<file path="config.mk">
export PLATFORM = asap7
export DESIGN_NAME = behavior_arbiter
export DESIGN_NICKNAME = d
export VERILOG_FILES = /design/src/rtl/behavior_arbiter.sv
export SDC_FILE = /design/constraint.sdc
export NUM_CORES = 1
export LEC_CHECK = 0
export BUFFER_PORTS_ARGS = -buffer_cell BUFx2_ASAP7_75t_R
export CORE_MARGIN = 2
export CORE_UTILIZATION = 55
export CORNER = BC
export DETAILED_ROUTE_END_ITERATION = 10
export PLACE_DENSITY = 0.8
export SYNTH_ARGS = -nofsm -noshare
export SYNTH_HDL_FRONTEND = slang
export SYNTH_SLANG_ARGS = --single-unit
</file>
<file path="constraint.sdc">
# times in ps, capacitances in fF
create_clock -name BEHAVIOR_ARBITER_CLOCK_50 -period 780 [get_ports BEHAVIOR_ARBITER_CLOCK_50]
set_input_delay 156 -clock BEHAVIOR_ARBITER_CLOCK_50 [delete_from_list [all_inputs] [get_ports BEHAVIOR_ARBITER_CLOCK_50]]
set_output_delay 156 -clock BEHAVIOR_ARBITER_CLOCK_50 [all_outputs]
set_load 5 [all_outputs]
</file>
<file path="src/rtl/behavior_arbiter.sv">
// Robot behaviour arbiter: STOP / GOTOGOAL / AVOID / GOAL with timed obstacle-avoidance dwell.
// Latency: distances captured at edge n, state and outputs at edge n+1; no backpressure.
module behavior_arbiter #(
    parameter int                 N_WIDTH     = 17,
    parameter int                 B_WIDTH     = 8,
    parameter logic [N_WIDTH-1:0] THRESH      = 17'd300,
    parameter logic [N_WIDTH-1:0] V_AVOID     = 17'd200,
    parameter int                 HOLD_CYCLES = 25000000
) (
    input  logic               BEHAVIOR_ARBITER_CLOCK_50,
    input  logic               BEHAVIOR_ARBITER_RESET_InLow,
    input  logic [N_WIDTH-1:0] BEHAVIOR_ARBITER_DIST1_InBus,
    input  logic [N_WIDTH-1:0] BEHAVIOR_ARBITER_DIST2_InBus,
    input  logic [N_WIDTH-1:0] BEHAVIOR_ARBITER_DIST3_InBus,
    input  logic [N_WIDTH-1:0] BEHAVIOR_ARBITER_DIST4_InBus,
    input  logic               BEHAVIOR_ARBITER_NEWSIGNAL_InLow,
    input  logic               BEHAVIOR_ARBITER_STOP_InLow,
    input  logic               BEHAVIOR_ARBITER_FLAGGOAL_InLow,
    input  logic [N_WIDTH-1:0] BEHAVIOR_ARBITER_ERRORX_InBus,
    input  logic [N_WIDTH-1:0] BEHAVIOR_ARBITER_ERRORY_InBus,
    output logic [B_WIDTH-1:0] BEHAVIOR_ARBITER_CURRENTBEH_OutBus,
    output logic [1:0]         BEHAVIOR_ARBITER_MUXSELECT_OutBus,
    output logic [N_WIDTH-1:0] BEHAVIOR_ARBITER_VELX_OutBus,
    output logic [N_WIDTH-1:0] BEHAVIOR_ARBITER_VELY_OutBus
);

    localparam logic [24:0]        HOLD_LOAD = 25'(HOLD_CYCLES - 1);
    localparam logic [N_WIDTH-1:0] V_NEG     = {N_WIDTH{1'b0}} - V_AVOID;

    localparam logic [B_WIDTH-1:0] BEH_STOP  = B_WIDTH'(83);
    localparam logic [B_WIDTH-1:0] BEH_GOTO  = B_WIDTH'(80);
    localparam logic [B_WIDTH-1:0] BEH_AVOID = B_WIDTH'(65);
    localparam logic [B_WIDTH-1:0] BEH_GOAL  = B_WIDTH'(71);

    localparam logic [1:0] MUX_STOP  = 2'b00;
    localparam logic [1:0] MUX_GOTO  = 2'b01;
    localparam logic [1:0] MUX_AVOID = 2'b10;

    typedef enum logic [1:0] {
        ST_STOP,
        ST_GOTOGOAL,
        ST_AVOID,
        ST_GOAL
    } state_t;

    state_t             state;
    logic [24:0]        holdCnt;
    logic [N_WIDTH-1:0] distQ [4];
    logic [N_WIDTH-1:0] distIn [4];

    logic               obstacle;
    logic [1:0]         nearest;
    logic [N_WIDTH-1:0] nearestDist;
    logic [N_WIDTH-1:0] avoidVelX;
    logic [N_WIDTH-1:0] avoidVelY;

    assign distIn[0] = BEHAVIOR_ARBITER_DIST1_InBus;
    assign distIn[1] = BEHAVIOR_ARBITER_DIST2_InBus;
    assign distIn[2] = BEHAVIOR_ARBITER_DIST3_InBus;
    assign distIn[3] = BEHAVIOR_ARBITER_DIST4_InBus;

    // Zero means no echo; strict '<' on the running minimum keeps the lowest index on ties.
    always_comb begin
        obstacle    = 1'b0;
        nearest     = 2'd0;
        nearestDist = '1;
        for (int k = 0; k < 4; k++) begin
            if (distQ[k] != '0 && distQ[k] < THRESH) begin
                if (!obstacle || distQ[k] < nearestDist) begin
                    nearest     = 2'(k);
                    nearestDist = distQ[k];
                end
                obstacle = 1'b1;
            end
        end
    end

    // Front/back sensors (index 0/2) steer along X, side sensors along Y.
    always_comb begin
        avoidVelX = '0;
        avoidVelY = '0;
        if (!nearest[0]) begin
            avoidVelX = BEHAVIOR_ARBITER_ERRORX_InBus[N_WIDTH-1] ? V_NEG : V_AVOID;
        end else begin
            avoidVelY = BEHAVIOR_ARBITER_ERRORY_InBus[N_WIDTH-1] ? V_NEG : V_AVOID;
        end
    end

    always_ff @(posedge BEHAVIOR_ARBITER_CLOCK_50 or negedge BEHAVIOR_ARBITER_RESET_InLow) begin
        if (!BEHAVIOR_ARBITER_RESET_InLow) begin
            state                              <= ST_STOP;
            holdCnt                            <= '0;
            BEHAVIOR_ARBITER_CURRENTBEH_OutBus <= BEH_STOP;
            BEHAVIOR_ARBITER_MUXSELECT_OutBus  <= MUX_STOP;
            BEHAVIOR_ARBITER_VELX_OutBus       <= '0;
            BEHAVIOR_ARBITER_VELY_OutBus       <= '0;
            for (int k = 0; k < 4; k++) begin
                distQ[k] <= '0;
            end
        end else begin
            if (!BEHAVIOR_ARBITER_NEWSIGNAL_InLow) begin
                for (int k = 0; k < 4; k++) begin
                    distQ[k] <= distIn[k];
                end
            end

            if (!BEHAVIOR_ARBITER_STOP_InLow) begin
                state                              <= ST_STOP;
                holdCnt                            <= '0;
                BEHAVIOR_ARBITER_CURRENTBEH_OutBus <= BEH_STOP;
                BEHAVIOR_ARBITER_MUXSELECT_OutBus  <= MUX_STOP;
                BEHAVIOR_ARBITER_VELX_OutBus       <= '0;
                BEHAVIOR_ARBITER_VELY_OutBus       <= '0;
            end else begin
                case (state)
                    ST_STOP: begin
                        state                              <= ST_GOTOGOAL;
                        BEHAVIOR_ARBITER_CURRENTBEH_OutBus <= BEH_GOTO;
                        BEHAVIOR_ARBITER_MUXSELECT_OutBus  <= MUX_GOTO;
                    end
                    ST_GOTOGOAL: begin
                        if (!BEHAVIOR_ARBITER_FLAGGOAL_InLow) begin
                            state                              <= ST_GOAL;
                            BEHAVIOR_ARBITER_CURRENTBEH_OutBus <= BEH_GOAL;
                            BEHAVIOR_ARBITER_MUXSELECT_OutBus  <= MUX_STOP;
                        end else if (obstacle) begin
                            state                              <= ST_AVOID;
                            holdCnt                            <= HOLD_LOAD;
                            BEHAVIOR_ARBITER_CURRENTBEH_OutBus <= BEH_AVOID;
                            BEHAVIOR_ARBITER_MUXSELECT_OutBus  <= MUX_AVOID;
                            BEHAVIOR_ARBITER_VELX_OutBus       <= avoidVelX;
                            BEHAVIOR_ARBITER_VELY_OutBus       <= avoidVelY;
                        end
                    end
                    ST_AVOID: begin
                        if (holdCnt != '0) begin
                            holdCnt <= holdCnt - 25'd1;
                        end else if (!obstacle) begin
                            state                              <= ST_GOTOGOAL;
                            BEHAVIOR_ARBITER_CURRENTBEH_OutBus <= BEH_GOTO;
                            BEHAVIOR_ARBITER_MUXSELECT_OutBus  <= MUX_GOTO;
                            BEHAVIOR_ARBITER_VELX_OutBus       <= '0;
                            BEHAVIOR_ARBITER_VELY_OutBus       <= '0;
                        end else begin
                            // Obstacle still present: restart the dwell with a fresh heading.
                            holdCnt                      <= HOLD_LOAD;
                            BEHAVIOR_ARBITER_VELX_OutBus <= avoidVelX;
                            BEHAVIOR_ARBITER_VELY_OutBus <= avoidVelY;
                        end
                    end
                    ST_GOAL: begin
                        if (BEHAVIOR_ARBITER_FLAGGOAL_InLow) begin
                            state                              <= ST_GOTOGOAL;
                            BEHAVIOR_ARBITER_CURRENTBEH_OutBus <= BEH_GOTO;
                            BEHAVIOR_ARBITER_MUXSELECT_OutBus  <= MUX_GOTO;
                        end
                    end
                    default: begin
                        state                              <= ST_STOP;
                        BEHAVIOR_ARBITER_CURRENTBEH_OutBus <= BEH_STOP;
                        BEHAVIOR_ARBITER_MUXSELECT_OutBus  <= MUX_STOP;
                        BEHAVIOR_ARBITER_VELX_OutBus       <= '0;
                        BEHAVIOR_ARBITER_VELY_OutBus       <= '0;
                    end
                endcase
            end
        end
    end

endmodule

</file>
==> run_results.csv, run 1 <==
group,metric,value,unit
floorplan,fp.dieW,17.4,µm
synth,synth_area,99.2,µm²
pwr,ir_worst_vdd,0.00127,V
route,firstDrtPassIters,4,
worst_setup_path,reg2reg_to,"BEHAVIOR_ARBITER_VELY_OutBus[7]",
pwr,cellPowerDensity,3940,nW/µm²
clocking,cts_tree,"done",
pwr,combPwrFrac,30.7,%
pwr,p_sw_share,38.5,%
placement,dpl_worst_slack,223,ps
clocking,clkTransAtPathRegs,24,ps
route,drt_iter0_markers,208,
route,wl_m3,977,µm
route,wl_m2,702,µm
min_path,hold_end,"distQ[60]",
synth,ys_ff_latch,107,
worst_setup_path,cp-end-kind,"flip-flop",
grt,grt_pass1_vias,6578,
worst_setup_path,reg2reg_slack,214,ps
floorplan,num_rows,49,
synth,synthTopCellsByCount,"DFFASRHQNx1 (107), AO21x1 (76), INVx1 (69), BUFx2 (56), NAND2x1 (56)",
route,drt.antenna.violating_nets,0,
timing,tightest_slew,206,ps
grt,grt.m3_usage,15.8,%
layout,drive_above_1_share,31.3,%
synth,yosys-top-cells-area,"DFFASRHQNx1 (41%), AO21x1 (6.7%), OAI21x1 (5.9%), NAND2x1 (4.9%), AND2x2 (4.7%)",
layout,syn_to_final_growth,14.0,%
route,drt-total-wl,1980,µm
pwr,p_leak,57.7,nW
synth,synthDistinctLibCells,39,
grt,gr-usage-m4,2.79,%
min_path,whs_path_depth,1,
grt,grt_use_total,7.90,%
grt,grt_use_m2,17.0,%
synth,ys_async_sr_fraction,100,%
floorplan,initial_utilization,56.2,%
synth,synth_comb_area_leader,"compound AO/OA/AOI/OAI gates",
layout,n_antenna_cell,0,
clocking,cts_buffers,9,
clocking,holdBufCountCts,0,
worst_setup_path,ff2ff_path_depth,17,
outcome,outcome,"finished, final reports clean",
grt,grt_overflow_total,0,
route,wl_per_cell,1.97,µm
synth,synth_top_area_cell,"DFFASRHQNx1",
timing,max_freq,1.77,GHz
synth,ys_warn_count,1,
clocking,clockBufferDepth,2,
synth,yosysMostFrequentCell,"DFFASRHQNx1",
pwr,pwr-share-seq,41.8,%
synth,yosys.area_share.simple,19.7,%
min_path,min-delay-start,"distQ[60]",
pwr,total_power,0.000446,W
timing,whs,38.2,ps
timing,period_minus_slack,566,ps
worst_setup_path,crit_path_start_kind,"flip-flop",
timing,slew_headroom,35.6,%
placement,gp_congestion,0.567,
grt,busiest_layer,"M2",
layout,stdcell_count,1001,
job,maxCapViolCount,0,
timing,setup_tns,0,ps
floorplan,die-area,304,µm²
worst_setup_path,r2r-start,"distQ[56]",
worst_setup_path,path_class,"flip-flop to flip-flop",
synth,synth-seq-area-share,40.9,%
worst_setup_path,path_max_fanout,14,
synth,syn-mean-instance-area,0.137,µm²
route,remaining_drc_errors,0,
synth,synth_compound_area_share,29.1,%
floorplan,coreArea,176,µm²
layout,layout.nets,1005,
timing,hold_viol,0,
synth,synthAdderAreaFrac,0.661,%
clocking,root_buffer,"BUFx4",
pwr,p_int,0.000275,W
synth,synthFlopType,"DFFASRHQNx1",
pwr,p_clk_share,27.5,%
min_path,hold_class,"flip-flop to flip-flop",
timing,fin_ws,214,ps
route,viasPerCell,7.19,
floorplan,io_pins,151,
synth,synth_top_area_share,40.9,%
clocking,cts_setup_buffers,0,
floorplan,die_h,17.4,µm
worst_setup_path,worstPathArrival,604,ps
synth,netlist_instances,724,
clocking,post_cts_resized,0,
route,vias,7200,
clocking,clk_latency,53,ps
timing,report.final.slew_viol_count,0,
synth,synth-xor-area-share,1.65,%
placement,io_buffers,108,
timing,setup_viol,0,
worst_setup_path,worst_ep_required_time,818,ps
timing,rsz0062_at_grt,"false",
timing,period_share,72.5,%
clocking,cts_sinks,107,
placement,dp.cells,985,
clocking,h-tree-depth,3,
timing,finClkSkew,5.61,ps
placement,dpl.hpwl,1520,µm
grt,grt_pass1_wl,3170,µm
pwr,switchingPower,0.000172,W
grt,grt_max_degree,67,
route,wl_m4,190,µm
-- power by group through the flow --
stage                     combinational (W)  sequential [W]  clock (W)
after floorplan                    0.000117        0.000187          0
after global placement             0.000136        0.000191          0
after detailed placement           0.000137        0.000191          0
after CTS                          0.000137        0.000186   0.000124
after global routing               0.000144        0.000188   0.000130
final                              0.000137        0.000186   0.000123
-- registers in the layout, summed over array words and instances (netlist names) --
signal	flops
BEHAVIOR_ARBITER_CURRENTBEH_OutBus	4
BEHAVIOR_ARBITER_MUXSELECT_OutBus	2
BEHAVIOR_ARBITER_VELX_OutBus	3
BEHAVIOR_ARBITER_VELY_OutBus	3
distQ	68
holdCnt	25
state	2
-- worst max-delay path, cell delays in order (launching register included) --
cell,delay [ps]
DFFASRHQNx1,66
OA211x2,29
AOI21x1,15
OR3x1,34
OR4x1,27
OR4x1,47
OAI21x1,46
AOI21x1,38
XNOR2x1,29
OA211x2,32
AO221x1,26
OR2x2,33
OA211x2,32
MAJx2,20
AO21x1,17
OAI21x1,11
AO31x2,24
AO32x1,20
-- logic make-up (layout without fill, tap and decap cells) --
| kind of cell | after synthesis | in the layout |
|---|---|---|
| xor gates and xnor gates | 10 | 10 |
| AOI/OAI and AO/OA | 259 | 259 |
| DFF | 107 | 107 |
| buffers and inverters | 132 | 196 |
| other | 2 | 117 |
| and+or+nand+nor | 209 | 209 |
| adders and majority gates | 5 | 5 |
-- area by class of cell --
type                            count  area [µm²]
Sequential cell                   107        40.6
Clock buffer                       12        1.40
Timing Repair Buffer              111        8.60
Clock inverter                      4       0.889
Inverter                           69        3.05
Multi-Input combinational cell    483        50.7
Tap cell                           98        2.86
Tie cell                          117        5.12
Fill cell                         988        63.3
-- routing by layer --
layer | share of wire [%] | vias to the layer above
M7 | 0 | -
M3 | 49 | 404
M6 | 0 | 0
M1 | - | 2746
M5 | 5.3 | 0
M2 | 36 | 3974
M4 | 9.6 | 76
-- cells in the final DEF (no fill, tap or decap), drive strengths merged, types with 3 or more instances in the layout --
cell and instances:
OAI21 50, OA22 4, OR4 13, DFFASRHQN 107, OAI22 9, NAND2 56
NOR3 3, AOI21 23, INV 71, OR2 7, OR3 11, MAJ 5
NAND3 5, AND5 3, XNOR2 8, TIEHI 108, TIELO 9, AND4 20
AOI22 4, AND3 28, AO21 76, AO22 4, OR5 3, AND2 53
OA211 34, BUF 123, NOR2 7, AO221 3, OA21 39, AOI211 3
AO32 4
-- worst max-delay path by stage --
stage	from	to	slack, ps	depth (start not counted)
after floorplan	distQ[59]	BEHAVIOR_ARBITER_VELY_OutBus[15]	292	19
after global placement	distQ[56]	BEHAVIOR_ARBITER_VELY_OutBus[15]	224	17
after detailed placement	distQ[56]	BEHAVIOR_ARBITER_VELY_OutBus[15]	223	17
after CTS	distQ[56]	BEHAVIOR_ARBITER_VELY_OutBus[7]	219	17
after global routing	distQ[56]	BEHAVIOR_ARBITER_VELY_OutBus[7]	199	17
final	distQ[56]	BEHAVIOR_ARBITER_VELY_OutBus[7]	214	17
-- stage by stage --
stage | utilization (%) | area, µm²
2_1_floorplan | - | 104
3_3_place_gp | 62.5 | 110
3_5_place_dp | 62.8 | 111
4_1_cts | 64.1 | 113
5_1_grt | 64.1 | 113
6_report | 64.1 | 113
Power figures use the tool's default switching activity.
==> run 2, diff against run 1 <==
==> constraint.sdc (replaced) <==
# times in ps, capacitances in fF
create_clock -name BEHAVIOR_ARBITER_CLOCK_50 -period 578 [get_ports BEHAVIOR_ARBITER_CLOCK_50]
set_input_delay 115.6 -clock BEHAVIOR_ARBITER_CLOCK_50 [delete_from_list [all_inputs] [get_ports BEHAVIOR_ARBITER_CLOCK_50]]
set_output_delay 115.6 -clock BEHAVIOR_ARBITER_CLOCK_50 [all_outputs]
set_load 5 [all_outputs]
==> run_results.csv, run 2 (synthesis gave the netlist of run 1 again) <==
group,metric,value,unit
layout,top_regs,"distQ: 68 flops, holdCnt: 25 flops, BEHAVIOR_ARBITER_CURRENTBEH_OutBus: 4 flops",
worst_setup_path,worst_ep_required_time,616,ps
pwr,cellPowerDensity,5250,nW/µm²
layout,design_area,113,µm²
layout,drive_above_1_share,31.5,%
layout,top_register,"distQ",
pwr,p_sw_share,39.3,%
clocking,cts_sinks,107,
layout,fillers,965,
timing,setup_viol,0,
clocking,cts_setup_buffers,0,
worst_setup_path,crit_slowest_cell,"DFFASRHQNx1",
placement,gp_congestion,0.573,
pwr,ir_worst_vdd,0.00194,V
route,drt-total-wl,1980,µm
min_path,hold_class,"flip-flop to flip-flop",
pwr,combPwrFrac,31.2,%
route,drt_iter0_markers,210,
route,vias,7190,
worst_setup_path,worstPathArrival,580,ps
route,viasPerCell,7.17,
layout,final_util,64.1,%
worst_setup_path,path_cells,"OA211x2 -> AOI21x1 -> OR3x1 -> OR4x1 -> OR4x1 -> OAI21x1 -> BUFx3 -> AO21x1 -> XNOR2x2 -> NAND2x1 -> AOI211x1 -> OR2x2 -> OA211x2 -> MAJx2 -> AO21x1 -> OAI21x1 -> AO31x2 -> AO32x1",
timing,hold_viol,0,
floorplan,die-area,304,µm²
worst_setup_path,path_class,"flip-flop to flip-flop",
route,firstDrtPassIters,3,
layout,final_cell_mix,"BUFx2 (109), TIEHIx1 (108), DFFASRHQNx1 (107), AO21x1 (76), INVx1 (68)",
timing,period_minus_slack,542,ps
min_path,hold_end,"distQ[61]",
clocking,clkTransAtPathRegs,24,ps
timing,finClkSkew,5.01,ps
layout,syn_to_final_growth,13.9,%
floorplan,initial_utilization,56.2,%
worst_setup_path,r2r-start,"distQ[56]",
floorplan,io_pins,151,
clocking,holdBufCountCts,0,
layout,largest_register_ffs,68,
worst_setup_path,crit_path_start_kind,"flip-flop",
grt,grt_overflow_total,0,
floorplan,num_rows,49,
worst_setup_path,reg2reg_to,"BEHAVIOR_ARBITER_VELY_OutBus[7]",
worst_setup_path,max_stage_delay,67,ps
grt,grt_use_total,7.90,%
layout,n_antenna_cell,0,
timing,rsz0062_at_grt,"false",
worst_setup_path,cp_top_family,"compound AO/OA/AOI/OAI gates",
clocking,h-tree-depth,3,
clocking,root_buffer,"BUFx4",
min_path,min-delay-start,"distQ[61]",
clocking,post_cts_resized,0,
layout,layout.nets,1007,
floorplan,coreArea,176,µm²
worst_setup_path,path_max_fanout,12,
floorplan,die_h,17.4,µm
placement,dp.cells,987,
pwr,p_clk_share,26.4,%
worst_setup_path,reg2reg_slack,36,ps
route,drt.antenna.violating_nets,0,
placement,io_buffers,108,
grt,grt_max_degree,63,
timing,report.final.slew_viol_count,0,
worst_setup_path,worst-path-buf-inv,1,
worst_setup_path,cp-end-kind,"flip-flop",
route,wl_per_cell,1.97,µm
clocking,cts_tree,"done",
clocking,cts_buffers,9,
layout,stdcell_count,1003,
floorplan,fp.dieW,17.4,µm
clocking,clk_latency,52,ps
timing,period_share,93.8,%
pwr,p_int,0.000360,W
grt,grt_pass1_wl,3200,µm
timing,slew_headroom,25.6,%
timing,tightest_slew,238,ps
outcome,outcome,"finished, final reports clean",
job,maxCapViolCount,0,
worst_setup_path,ff2ff_path_depth,18,
route,remaining_drc_errors,0,
pwr,switchingPower,0.000233,W
timing,setup_tns,0,ps
placement,placed_cell_area,111,µm²
pwr,pwr-share-seq,42.4,%
timing,max_freq,1.85,GHz
layout,final_common_cell,"BUFx2",
placement,dpl.hpwl,1530,µm
min_path,whs_path_depth,1,
pwr,total_power,0.000593,W
pwr,p_leak,57.7,nW
grt,grt_pass1_vias,6603,
clocking,clockBufferDepth,2,
-- run 2: cell count changes in the layout (fill, tap and decap cells not counted), sizes merged --
cell / delta
INV: +1
BUF: +1
-- run 2: area by class of cell --
cell class,count,area [µm²],area share [%]
clock buffers,11,1.17,1.03
clock inverters,5,0.977,0.864
inverters,69,3.05,2.70
multi-input cells,483,50.7,44.9
flip-flops and latches,107,40.6,35.9
well taps,98,2.86,2.53
tie cells,117,5.12,4.53
repair buffers,113,8.60,7.61
-- run 2: power groups by stage --
stage	clock (W)	sequential, W	combinational, W
2_1_floorplan	0	0.000252	0.000158
3_3_place_gp	0	0.000257	0.000183
4_1_cts	0.000159	0.000252	0.000185
5_1_grt	0.000165	0.000254	0.000195
3_5_place_dp	0	0.000258	0.000185
6_report	0.000156	0.000252	0.000185
-- run 2: how the worst max path moves through the flow --
stage | startpoint | end | slack (ps) | depth (start not counted)
floorplan | distQ[59] | BEHAVIOR_ARBITER_VELY_OutBus[15] | 90 | 19
global placement | distQ[56] | BEHAVIOR_ARBITER_VELY_OutBus[15] | 51 | 17
detailed placement | distQ[56] | BEHAVIOR_ARBITER_VELY_OutBus[15] | 48 | 17
CTS | distQ[56] | BEHAVIOR_ARBITER_VELY_OutBus[7] | 41 | 17
global route | distQ[56] | BEHAVIOR_ARBITER_VELY_OutBus[7] | 17 | 18
finish | distQ[56] | BEHAVIOR_ARBITER_VELY_OutBus[7] | 36 | 18
-- run 2: metal layers --
metal	global-route usage, %	part of all wire (%)	vias to the layer above	wire (µm)
M1	-	-	2748	-
M6	0	0	0	0
M7	0	0	-	0
M3	15.5	48	435	954
M4	3.04	11	76	212
M5	2.90	5.0	2	99
M2	17.3	36	3929	713
-- run 2: worst reg2reg max path: stages (launching register included) --
cell and delay, ps:
DFFASRHQNx1 67, OA211x2 30, AOI21x1 15, OR3x1 35, OR4x1 28, OR4x1 47, OAI21x1 22, BUFx3 26
AO21x1 31, XNOR2x2 31, NAND2x1 11, AOI211x1 18, OR2x2 37, OA211x2 36, MAJx2 21, AO21x1 17
OAI21x1 11, AO31x2 24, AO32x1 21
-- run 2: metrics by stage --
stage | setup WS [ps] | hold WS (ps)
after detailed placement | 48.0 | 37.9
after CTS | 41.5 | 38.5
final | 36.1 | 38.4
after global routing | 16.9 | 39.1
after global placement | 50.7 | 37.7
after floorplan | 90.2 | 36.2
